## src/rtl/transform_pkg.sv

```systemverilog
// Shared types and default widths for the transform line scheduler.
package transform_pkg;

  localparam int unsigned DefWWidth  = 10;
  localparam int unsigned DefKWidth  = 4;
  localparam int unsigned DefSWidth  = 2;
  localparam int unsigned DefPWidth  = 2;
  localparam int unsigned StallWidth = 16;

  typedef enum logic [2:0] {
    StIdle,
    StIssue,
    StWaitAck,
    StRowEnd,
    StDone
  } sched_state_e;

endpackage

```

## src/rtl/transform_row_map.sv

```systemverilog
// Maps (output row, kernel tap) to an input row and flags taps that fall in the padding.
module transform_row_map
  import transform_pkg::*;
#(
  parameter int unsigned C_W_WIDTH = DefWWidth,
  parameter int unsigned C_KWIDTH  = DefKWidth,
  parameter int unsigned C_SWIDTH  = DefSWidth,
  parameter int unsigned C_PWIDTH  = DefPWidth
) (
  input  logic [C_W_WIDTH-1:0] oh,
  input  logic [C_KWIDTH-1:0]  kh,
  input  logic [C_SWIDTH-1:0]  stride,
  input  logic [C_PWIDTH-1:0]  pad,
  input  logic [C_W_WIDTH-1:0] iheight,
  output logic                 in_range,
  output logic [C_W_WIDTH-1:0] idx
);

  localparam int unsigned HW = C_W_WIDTH + 2;

  logic [HW-1:0] stride_eff;
  logic [HW-1:0] hidx;

  // Two's-complement row index; the top bit is the sign of oh*stride + kh - pad.
  always_comb begin
    stride_eff = (stride == '0) ? HW'(1) : HW'(stride);
    hidx       = HW'(oh) * stride_eff + HW'(kh) - HW'(pad);
  end

  assign in_range = ~hidx[HW-1] && (hidx < HW'(iheight));
  assign idx      = hidx[C_W_WIDTH-1:0];

endmodule

```

## src/rtl/transform_line_sched.sv

```systemverilog
// Vertical line-fetch scheduler for a windowed transform: one beat per (row, tap).
// Optional stall counter enabled by defining TRANSFORM_LINE_SCHED_STATS_EN.
module transform_line_sched
  import transform_pkg::*;
#(
  parameter int unsigned C_W_WIDTH = DefWWidth,
  parameter int unsigned C_KWIDTH  = DefKWidth,
  parameter int unsigned C_SWIDTH  = DefSWidth,
  parameter int unsigned C_PWIDTH  = DefPWidth
) (
  input  logic                  I_clk,
  input  logic                  I_rst,
  input  logic                  I_ap_start,
  input  logic [C_W_WIDTH-1:0]  I_iheight,
  input  logic [C_W_WIDTH-1:0]  I_oheight,
  input  logic [C_KWIDTH-1:0]   I_kernel_h,
  input  logic [C_SWIDTH-1:0]   I_stride_h,
  input  logic [C_PWIDTH-1:0]   I_pad_h,
  output logic                  O_line_req,
  input  logic                  I_line_ack,
  output logic [C_W_WIDTH-1:0]  O_line_idx,
  output logic                  O_pad_line,
  output logic [C_KWIDTH-1:0]   O_kh,
  output logic                  O_row_done,
  output logic                  O_busy,
  output logic                  O_ap_done,
  output logic [StallWidth-1:0] O_stall_cycles
);

  sched_state_e st_q;
  logic start_q, start_rise, zero_job, last_tap, last_row, launch;

  logic [C_W_WIDTH-1:0] ih_q, ohgt_q, oh_q;
  logic [C_KWIDTH-1:0]  kern_q, kh_q;
  logic [C_SWIDTH-1:0]  stride_q;
  logic [C_PWIDTH-1:0]  padc_q;

  logic [C_W_WIDTH-1:0] map_oh, map_ih, map_idx;
  logic [C_KWIDTH-1:0]  map_kh;
  logic [C_SWIDTH-1:0]  map_stride;
  logic [C_PWIDTH-1:0]  map_pad;
  logic                 map_in_range;

  assign start_rise = I_ap_start & ~start_q;
  assign zero_job   = (I_oheight == '0) || (I_kernel_h == '0);
  assign last_tap   = (kh_q == kern_q - C_KWIDTH'(1));
  assign last_row   = (oh_q == ohgt_q);

  // The row map looks one beat ahead so each beat is registered as its state is entered.
  always_comb begin
    map_oh     = oh_q;
    map_kh     = kh_q + C_KWIDTH'(1);
    map_ih     = ih_q;
    map_stride = stride_q;
    map_pad    = padc_q;
    case (st_q)
      StIdle: begin
        map_oh     = '0;
        map_kh     = '0;
        map_ih     = I_iheight;
        map_stride = I_stride_h;
        map_pad    = I_pad_h;
      end
      StRowEnd: map_kh = '0;
      default: ;
    endcase
  end

  always_comb begin
    case (st_q)
      StIdle:    launch = start_rise & ~zero_job;
      StIssue:   launch = ~last_tap;
      StWaitAck: launch = I_line_ack & ~last_tap;
      StRowEnd:  launch = ~last_row;
      default:   launch = 1'b0;
    endcase
  end

  transform_row_map #(
    .C_W_WIDTH (C_W_WIDTH),
    .C_KWIDTH  (C_KWIDTH),
    .C_SWIDTH  (C_SWIDTH),
    .C_PWIDTH  (C_PWIDTH)
  ) u_row_map (
    .oh       (map_oh),
    .kh       (map_kh),
    .stride   (map_stride),
    .pad      (map_pad),
    .iheight  (map_ih),
    .in_range (map_in_range),
    .idx      (map_idx)
  );

  always_ff @(posedge I_clk or posedge I_rst) begin
    if (I_rst) begin
      st_q       <= StIdle;
      start_q    <= 1'b1;  // a level already high at release is not an edge
      ih_q       <= '0;
      ohgt_q     <= '0;
      kern_q     <= '0;
      stride_q   <= '0;
      padc_q     <= '0;
      oh_q       <= '0;
      kh_q       <= '0;
      O_line_req <= 1'b0;
      O_line_idx <= '0;
      O_pad_line <= 1'b0;
      O_kh       <= '0;
      O_row_done <= 1'b0;
      O_busy     <= 1'b0;
      O_ap_done  <= 1'b0;
    end else begin
      start_q    <= I_ap_start;
      O_pad_line <= 1'b0;
      O_row_done <= 1'b0;
      O_ap_done  <= 1'b0;
      case (st_q)
        StIdle: begin
          if (start_rise) begin
            ih_q     <= I_iheight;
            ohgt_q   <= I_oheight;
            kern_q   <= I_kernel_h;
            stride_q <= I_stride_h;
            padc_q   <= I_pad_h;
            oh_q     <= '0;
            kh_q     <= '0;
            O_busy   <= 1'b1;
            if (zero_job) st_q <= StDone;
          end
        end
        StIssue, StWaitAck: begin
          if (st_q == StIssue || I_line_ack) begin
            O_line_req <= 1'b0;
            if (last_tap) begin
              st_q       <= StRowEnd;
              O_row_done <= 1'b1;
              kh_q       <= '0;
              oh_q       <= oh_q + C_W_WIDTH'(1);
            end
          end
        end
        StRowEnd: if (last_row) st_q <= StDone;
        StDone: begin
          O_ap_done <= 1'b1;
          O_busy    <= 1'b0;
          st_q      <= StIdle;
        end
        default: st_q <= StIdle;
      endcase
      if (launch) begin
        kh_q <= map_kh;
        O_kh <= map_kh;
        if (map_in_range) begin
          O_line_req <= 1'b1;
          O_line_idx <= map_idx;
          st_q       <= StWaitAck;
        end else begin
          O_pad_line <= 1'b1;
          st_q       <= StIssue;
        end
      end
    end
  end

`ifdef TRANSFORM_LINE_SCHED_STATS_EN
  logic [StallWidth-1:0] stall_q;

  always_ff @(posedge I_clk or posedge I_rst) begin
    if (I_rst) begin
      stall_q <= '0;
    end else if (st_q == StIdle && start_rise) begin
      stall_q <= '0;
    end else if (st_q == StWaitAck && !I_line_ack && stall_q != {StallWidth{1'b1}}) begin
      stall_q <= stall_q + StallWidth'(1);
    end
  end

  assign O_stall_cycles = stall_q;
`else
  assign O_stall_cycles = '0;
`endif

endmodule
```

## config.mk

```make
export PLATFORM = ihp-sg13g2
export DESIGN_NAME = transform_line_sched
export DESIGN_NICKNAME = d
export VERILOG_FILES = /design/src/rtl/transform_pkg.sv /design/src/rtl/transform_row_map.sv /design/src/rtl/transform_line_sched.sv
export SDC_FILE = /design/constraint.sdc
export NUM_CORES = 1
export LEC_CHECK = 0
export ABC_CLOCK_PERIOD_IN_PS = 8810
export BUFFER_PORTS_ARGS = -buffer_cell sg13g2_buf_4
export CORE_AREA = 25 25 172 175
export CTS_BUF_LIST = sg13g2_buf_8
export CTS_CLUSTER_DIAMETER = 200
export DETAILED_ROUTE_END_ITERATION = 6
export DIE_AREA = 0 0 197 200
export PLACE_DENSITY = 0.62
export SYNTH_ARGS = -nofsm -noshare
export SYNTH_HDL_FRONTEND = slang
export SYNTH_SLANG_ARGS = --single-unit
```

## constraint.sdc

```tcl
create_clock -name I_clk -period 8.81 [get_ports I_clk]
set_clock_uncertainty 0.15 [all_clocks]
set_input_delay 0.4405 -clock I_clk [delete_from_list [all_inputs] [get_ports I_clk]]
set_output_delay 0.4405 -clock I_clk [all_outputs]
set_load 0.05 [all_outputs]
```

==> reports/results.ini, run 1 <==
[worst_setup_path]
critical-path-top-delay-family = simple AND/OR/NAND/NOR gates
crit_required_ns = 8.77
cpMaxStageDelayCell = nand4_1
arrival_ns = 3.57
critical_path_class = reg2reg
cp-end-kind = flop
cp_num_buf_inv = 2
cp_slowest_stage_delay_ns = 0.45
crit_path_frequent_cell = o21ai_1
worstSetupStartpointType = flop
worstPathCellList = buf_1, and2_1, o21ai_1, o21ai_1, nand3_1, nand4_1, nand4_1, a221oi_1, o21ai_1, and3_1, or2_1, mux2_1, o21ai_1, nand4_1, buf_1, mux2_1
crit_fanout = 8

[placement]
gp_congestion = 0.5207
placed_area_sq_mm = 0.01014
hpwlAfterDp_microns = 16820
dpl_worst_slack_ns = 5.217
dp_cells = 728
portBuffers = 50

[floorplan]
tap_cells = 0
die_area_sq_mm = 0.03940
io_pins = 67
die_y_microns = 200
start_util_pct = 43.89
num_rows = 39
die_x_microns = 197
core_area_sq_mm = 0.02158

[global_route]
grt_pass1_wl_microns = 32500
gr-total-overflow = 0
grtUsagemetal4_pct = 0
antenna_found_initial = 0
grt_max_degree = 17
grt_use_metal3_pct = 11.11
grt_usage_pct = 7.084
busiest_layer = Metal2
use_metal2_pct = 18.03
grt_pass1_vias = 5036

[synth]
synth_area_sq_mm = 0.009473
syn_avg_cell_area_sq_um = 14.10
synth-seq-cells = 65
synth_cell_types = 32
ys_warn_count = 1
ys_seq_area_share_pct = 33.62
syn-instance-count = 672

[sta]
relSlewSlack_pct = 81.21
hold_violations = 0
tightest_slew_ns = 0.4712
setup_viol = 0
maxSlewViolCount = 0
drv_fanout = 1
tns_ns = 0
timing.final.crit_share_pct = 41.01
period_needed_ns = 3.613
whs_ns = 0.1350
max_freq_mhz = 276.8
finalWorstSetupSlack_ns = 5.197
rsz0062_at_grt = no

[detailed_routing]
avgViaCountPerCell = 6.504
initialDrtViolationCount = 347
wl_metal3_microns = 9027
wl_per_cell_microns = 27.16
final_antenna_net_count = 0
vias = 4943
wl_microns = 20650
metal4_wirelength_microns = 798
drc = 0
drt_pass1_iterations = 4
drt-metal2-wl_microns = 10820

[final_layout]
finish.utilization_pct = 49.20
drive_above_1_share_pct = 9.079
design_area_sq_mm = 0.01062
final_cell_mix = 65 x dfrbpq_1, 65 x o21ai_1, 60 x buf_1, 55 x nor2_1, 51 x mux2_1
syn2layout_area_growth_pct = 12.09
nFillCells = 1313
antennaDiodeCount = 0
stdcell_count = 760
nNetsFinal = 779

[clock_network]
clock-sinks = 65
clk_path_buf_depth = 2
tritoncts = done
cts_root_buffer = buf_8
cts_setup_buffers = 0
holdBufCountCts = 0
htreeDepth = 4
cts_buffers = 17
path_clk_slew_ns = 0.03
cts_resized = 0
clkLatencyLatePin_ns = 0.23

[pwr]
total_power_mw = 2.031
p_leak_nw = 736.3
vdd_drop_max_mv = 4.469
power_per_cell_area_mw_per_mm2 = 191.2

[job]
maxCapViolCount = 0

[status]
status = finished with violations
violations = max-fanout violations

[hold_path]
hold_path_class = reg2reg

## final cells by class
| cell class | instances | area (sq um) | share of cell area, % |
|---|---|---|---|
| clock buffers | 17 | 401.0 | 3.776 |
| clock inverters | 15 | 81.65 | 0.7690 |
| flip-flops and latches | 65 | 3184 | 29.99 |
| repair buffers | 110 | 1161 | 10.94 |
| tie cells | 16 | 116.1 | 1.094 |
| multi-input cells | 513 | 5543 | 52.20 |
| inverters | 24 | 130.6 | 1.230 |
## worst min-delay path, stage by stage (launching register included)
cell and delay [ns]:
dfrbpq_1 0.18, nand2_1 0.04, o21ai_1 0.04
## kinds of logic after synthesis
kind of cell,after synthesis,share of synthesized area [%]
DFF,65,33.62
AOI/OAI and AO/OA,154,16.85
muxes,51,9.769
buffers and inverters,93,7.796
and+or+nand+nor,262,24.84
xor gates and xnor gates,46,7.049
other,1,0.07662
## sequential cells by signal, summed over array words and instances (netlist names), 2 cells and up
register / flops
kh_q: 4
oh_q: 10
st_q: 3
kern_q: 4
ohgt_q: 10
ih_q: 10
padc_q: 2
O_kh: 4
stride_q: 2
O_line_idx: 10
## cell usage after synthesis (all sizes together)
master,n,area (sq um)
buf,69,607.8
dfrbpq,65,3184
o21ai,65,589.7
nor2,55,399.2
mux2,51,925.3
nand2,49,355.6
a21oi,34,308.4
nand3,27,244.9
and2,26,235.9
xnor2,25,362.9
inv,24,130.6
xor2,21,304.8
nand2b,20,181.4
a21o,19,241.3
a221oi,18,261.3
a22oi,18,195.3
nand4,15,163.3
nor2b,12,108.9
nor3,12,116.1
or3,10,128.8
or2,9,81.65
nor4,8,87.09
and3,7,88.91
nand3b,7,88.91
and4,3,43.55
or4,2,29.03
tielo,1,7.258
## power by group
part,switching (mW),internal [mW]
clock network,0.0930,0.145
logic,0.665,0.494
registers,0.0577,0.575
## final timing paths
kind / to / from / slack (ns) / depth (start not counted)
min in group asynchronous: kern_q[2] / I_rst / 0.34 / 2
max reg2reg: O_line_idx[6] / oh_q[0] / 5.20 / 16
max: O_line_idx[6] / oh_q[0] / 5.20 / 16
min reg2reg: O_kh[1] / O_kh[1] / 0.14 / 2
max in group asynchronous: oh_q[4] / I_rst / 7.01 / 7
min: O_kh[1] / O_kh[1] / 0.14 / 2
## layer usage
metal / up-vias / part of all wire, %
Metal1: 2536 / -
Metal2: 2265 / 52
Metal3: 142 / 44
Metal4: 0 / 3.9
Metal5: - / 0
Note: power is estimated with default switching activity, not from simulation.
==> run 2, diff against run 1 <==
- ABC_AREA: not set -> 1
- ABC_CLOCK_PERIOD_IN_PS: 8810 -> 3200
- CORE_AREA: 25 25 172 175 -> 25 25 157 160
- DIE_AREA: 0 0 197 200 -> 0 0 182 185
- PLACE_DENSITY: 0.62 -> 0.67
- clock period: 8.81 -> 3.2 ns (I/O delays scaled with it)
==> reports/results.ini, run 2 <==
[worst_setup_path]
crit_path_frequent_cell = nand2_2
crit_required_ns = 3.16
cp-end-kind = flop
ff2ff_setup_slack_ns = 0.20
arrival_ns = 2.95
worstPathCellList = nor2_2, nand2_2, buf_1, buf_2, nand3_1, xor2_1, xor2_1, xnor2_1, xor2_1, nand2_2, nand3_1, nand3_1, nand2_2, nand3_1, nand2_1, nand2_2, nand3b_1, nand2_1, o21ai_1, buf_2, buf_1, nand4_1, nand2_2
cpMaxStageDelayCell = dfrbpq_1
crit_fanout = 8
cp_num_buf_inv = 4
critical_path_class = reg2reg
cp_slowest_stage_delay_ns = 0.20
worstSetupStartpointType = flop
critical-path-top-delay-family = simple AND/OR/NAND/NOR gates

[detailed_routing]
vias = 3964
initialDrtViolationCount = 202
metal4_wirelength_microns = 450
drc = 0
drt_pass1_iterations = 4
avgViaCountPerCell = 5.591
final_antenna_net_count = 0
drt-metal2-wl_microns = 8447
wl_metal3_microns = 6245
wl_per_cell_microns = 21.36
wl_microns = 15140

[sta]
hold_violations = 0
timing.final.crit_share_pct = 93.61
period_needed_ns = 2.996
max_freq_mhz = 333.8
tns_ns = 0
setup_viol = 0
tightest_slew_ns = 0.2992
drv_fanout = 1
relSlewSlack_pct = 88.07
maxSlewViolCount = 0
rsz0062_at_grt = yes

[pwr]
power_per_cell_area_mw_per_mm2 = 188.0
p_leak_nw = 556.3
vdd_drop_max_mv = 3.645
total_power_mw = 1.781

[final_layout]
antennaDiodeCount = 0
nFillCells = 975
final_common_cell = nand2_1
syn2layout_area_growth_pct = 23.06
drive_above_1_share_pct = 15.09
final-seq-area_sq_mm = 0.003184
nNetsFinal = 728
multi_input_area_sq_mm = 0.003734
final_cell_mix = 98 x nand2_1, 91 x inv_1, 65 x dfrbpq_1, 56 x nor2_1, 51 x buf_4

[synth]
synth_cell_types = 34
synth-seq-cells = 65
synth_ff_type = dfrbpq_1
yosys.area.top_type = dfrbpq_1
syn-instance-count = 578
syn_avg_cell_area_sq_um = 13.32
synth_area_leaders = dfrbpq_1 41%, nand2_1 9.2%, inv_1 5.4%, nor2_1 5.3%, o21ai_1 4.5%
synth_area_sq_mm = 0.007697
synth.top_cell.area_share_pct = 41.37
synthTopCellsByCount = 98 x nand2_1, 76 x inv_1, 65 x dfrbpq_1
ys_seq_area_share_pct = 41.37
ys_warn_count = 1
yosysMostFrequentCell = nand2_1

[placement]
hpwlAfterDp_microns = 12230
portBuffers = 50
gp_congestion = 0.4971

[global_route]
grt_pass1_vias = 3957
grt_max_degree = 17
antenna_found_initial = 0
gr-total-overflow = 0
grt_usage_pct = 6.189
grt_pass1_wl_microns = 24260

[clock_network]
htreeDepth = 4
clock-sinks = 65
cts_root_buffer = buf_8
path_clk_slew_ns = 0.03
clk_path_buf_depth = 2
tritoncts = done
clkLatencyLatePin_ns = 0.23
cts_buffers = 17

[floorplan]
core_area_sq_mm = 0.01740
die_y_microns = 185
tap_cells = 0
die_area_sq_mm = 0.03367
io_pins = 67
start_util_pct = 44.23
num_rows = 35
die_x_microns = 182

[status]
violations = max-fanout violations
status = finished with violations

[hold_path]
hold_path_class = in2async

[job]
maxCapViolCount = 0

[run 2: metrics by stage]
stage / hold slack [ns] / util [%] / std cells / setup WS [ns] / area (sq um)
finish: 0.1367 / 54.43 / 709 / 0.2044 / 9471
global route: 0.1346 / 54.43 / 709 / -0.05255 / 9471
CTS: 0.1221 / 54.18 / 705 / 0.2149 / 9428
detailed placement: 0.1388 / 48.69 / 644 / 0.2351 / 8471
global placement: 0.1336 / 48.69 / 644 / 0.3889 / 8471
floorplan: 0.06084 / - / 593 / 0.7495 / 7806
[run 2: cell type report]
cell class / instances / area share [%]
clock inverters: 15 / 0.8621
multi-input cells: 398 / 39.43
inverters: 81 / 4.904
flip-flops and latches: 65 / 33.62
repair buffers: 117 / 15.73
tie cells: 16 / 1.226
clock buffers: 17 / 4.234
[run 2: final timing paths]
kind,from,endpoint,cells past startpoint
min in group I_clk,I_line_ack,st_q[0],5
setup / recovery,st_q[1],O_line_idx[6],23
hold / removal,I_rst,ohgt_q[1],2
setup reg to reg,st_q[1],O_line_idx[6],23
max in group asynchronous,I_rst,ih_q[0],5
hold reg to reg,O_line_idx[1],O_line_idx[1],2
[run 2: logic make-up (layout without fill, tap and decap cells)]
kind of cell	count (synthesis)	count (layout)	synth area share [%]
XOR/XNOR	36	36	6.789
flip-flops	65	65	41.37
buffers and inverters	114	230	10.02
AND/OR/NAND/NOR	278	278	30.55
other	1	16	0.09430
multiplexers	8	8	1.886
AO/OA/AOI/OAI	76	76	9.287
[run 2: timing repair]
item,4_1_cts,5_1_grt
gates resized for setup,0,3
hold buffers,29,0
endpoints found under the hold margin,29,0
endpoints found under the setup margin,0,11
setup buffers,0,4
[run 2: worst register-to-register path: stages, from the launching register on]
cell	delay, ns
dfrbpq_1	0.20
nor2_2	0.12
nand2_2	0.11
buf_1	0.14
buf_2	0.13
nand3_1	0.07
xor2_1	0.16
xor2_1	0.18
xnor2_1	0.15
xor2_1	0.19
nand2_2	0.08
nand3_1	0.06
nand3_1	0.12
nand2_2	0.06
nand3_1	0.10
nand2_1	0.06
nand2_2	0.05
nand3b_1	0.07
nand2_1	0.06
o21ai_1	0.05
buf_2	0.13
buf_1	0.16
nand4_1	0.21
nand2_2	0.07
[run 2: per-layer routing]
metal	up-vias	part of all wire, %	track usage [%]
Metal1	2112	-	-
Metal2	1782	56	16.45
Metal3	70	41	9.205
Metal4	0	3.0	0
Metal5	-	0	0
[run 2: report_power, final]
group / internal, mW / switching [mW]
Combinational: 0.0391 / 0.0412
Sequential: 1.05 / 0.0000953
Clock: 0.400 / 0.245
==> run 3, diff against run 2 <==
- CORE_AREA: 25 25 157 160 -> 25 25 165 168
- DIE_AREA: 0 0 182 185 -> 0 0 190 193
- GPL_TIMING_DRIVEN: not set -> 0
- PLACE_DENSITY: 0.67 -> 0.6
==> reports/results.ini, run 3 (synthesis results as in run 2) <==
[placement]
gp_congestion = 0.4944
dpl_worst_slack_ns = -0.1420
dp_cells = 670
placed_area_sq_mm = 0.008727
portBuffers = 50
hpwlAfterDp_microns = 13570

[sta]
relSlewSlack_pct = 89.37
drv_fanout = 1
finalWorstSetupSlack_ns = 0.2508
period_needed_ns = 2.949
tns_ns = 0
rsz0062_at_grt = no
whs_ns = 0.1354
setup_viol = 0
maxSlewViolCount = 0
timing.final.crit_share_pct = 92.16
hold_violations = 0
max_freq_mhz = 339.1
tightest_slew_ns = 0.2665

[detailed_routing]
initialDrtViolationCount = 192
drt_pass1_iterations = 4
wl_microns = 17170
drc = 0
wl_per_cell_microns = 23.08
final_antenna_net_count = 0
vias = 4118
avgViaCountPerCell = 5.535

[pwr]
p_clk_share_pct = 36.5
p_int_mw = 1.497
seqPwrFrac_pct = 58.7
p_switching_uw = 300.3
total_power_mw = 1.798
vdd_drop_max_mv = 1.710
pwr-share-comb_pct = 4.8
p_leak_nw = 655.3
p_sw_share_pct = 16.70
power_per_cell_area_mw_per_mm2 = 182.0

[floorplan]
tap_cells = 0
num_rows = 37
die_x_microns = 190
die_area_sq_mm = 0.03667
start_util_pct = 39.53
die_y_microns = 193
core_area_sq_mm = 0.01947
io_pins = 67

[final_layout]
syn2layout_area_growth_pct = 28.36
nNetsFinal = 763
final_common_cell = nand2_1
design_area_sq_mm = 0.009879
antennaDiodeCount = 0
finish.utilization_pct = 50.75
stdcell_count = 744
final_cell_mix = 95 x nand2_1, 91 x inv_1, 63 x dfrbpq_1, 59 x buf_1, 55 x buf_4
drive_above_1_share_pct = 16.94

[worst_setup_path]
r2r_start = st_q[2]
worstSetupStartpointType = flop
cp_num_buf_inv = 9
ff2ff_setup_slack_ns = 0.25
critical-path-top-delay-family = simple AND/OR/NAND/NOR gates
crit_required_ns = 3.16
rr_worst_depth = 27
r2r_end = O_line_idx[3]
arrival_ns = 2.91
critical_path_class = reg2reg
crit_fanout = 8
cp_slowest_stage_delay_ns = 0.21
cpMaxStageDelayCell = dfrbpq_1
cp-end-kind = flop
crit_path_frequent_cell = nand2_2

[global_route]
antenna_found_initial = 0
grt_pass1_vias = 4097
grt_pass1_wl_microns = 26710
gr-total-overflow = 0
grt_usage_pct = 6.485
grt_max_degree = 17

[hold_path]
whs_endpoint = O_line_idx[2]
worst_hold_path.num_cells = 2
worstHoldStart = O_line_idx[2]
hold_path_class = reg2reg

[clock_network]
tritoncts = done
clk_path_buf_depth = 2
cts_root_buffer = buf_8
path_clk_slew_ns = 0.03
clock-sinks = 65
cts_buffers = 17
htreeDepth = 4
clkLatencyLatePin_ns = 0.23

[job]
maxCapViolCount = 0

[status]
status = finished with violations
violations = max-fanout violations

run 3: cell count changes in the layout (fill, tap and decap cells not counted), sizes merged:
| cell | delta |
|---|---|
| buf | +35 |
run 3: repair_timing:
item	CTS	global route
hold endpoints to repair	29	0
pin swaps	2	7
hold buffers	29	0
setup buffers	1	12
setup endpoints to repair	10	17
resized for setup	3	21
run 3: power by group through the flow:
stage / registers, mW / logic, mW / clock network (mW)
4_1_cts: 1.05 / 0.0855 / 0.677
3_3_place_gp: 1.07 / 0.0586 / 0
6_report: 1.06 / 0.0861 / 0.657
5_1_grt: 1.05 / 0.0925 / 0.709
2_1_floorplan: 1.07 / 0.0316 / 0
3_5_place_dp: 1.06 / 0.0629 / 0
run 3: worst max path at each step:
stage                  from            end  slack (ns)  cells after the start
detailed placement  st_q[1]  O_line_idx[1]       -0.14                     29
finish              st_q[2]  O_line_idx[3]        0.25                     27
global route        st_q[1]  O_line_idx[3]       0.002                     28
floorplan           st_q[0]  O_line_idx[0]        0.75                     26
global placement    st_q[0]  O_line_idx[3]        0.33                     24
CTS                 st_q[1]  O_line_idx[1]       0.002                     28
run 3: final cells by class:
type | count | area (sq um)
clock inverter | 15 | 81.65
buffer | 33 | 306.6
fill | 1174 | 9589
timing repair buffer | 119 | 1548
inverter | 81 | 468.1
tie | 16 | 116.1
sequential | 65 | 3188
clock buffer | 17 | 401.0
multi-input combinational | 398 | 3770
run 3: worst reg2reg max path: stages, from the launching register on:
cell,delay (ns)
dfrbpq_1,0.21
inv_4,0.06
nand2_2,0.05
buf_8,0.07
buf_4,0.11
inv_2,0.05
buf_4,0.09
buf_8,0.08
nor3_2,0.09
xor2_1,0.16
xor2_1,0.17
xnor2_1,0.14
xor2_1,0.19
nand2_2,0.08
nand3_1,0.07
nand3_1,0.11
nand2_2,0.06
nand3_1,0.10
nand2_1,0.06
nand2_2,0.06
nand3b_1,0.06
nand2_1,0.06
o21ai_1,0.04
buf_2,0.11
buf_2,0.08
buf_4,0.11
nand4_1,0.16
nand2_2,0.06
run 3: per-layer routing:
metal   global-route usage, %  wire (microns)  vias up
Metal2                  16.98            9224     1843
Metal3                  9.827            7186       97
Metal5                      0               0        -
Metal4                      0             762        0
Metal1                      -               -     2178
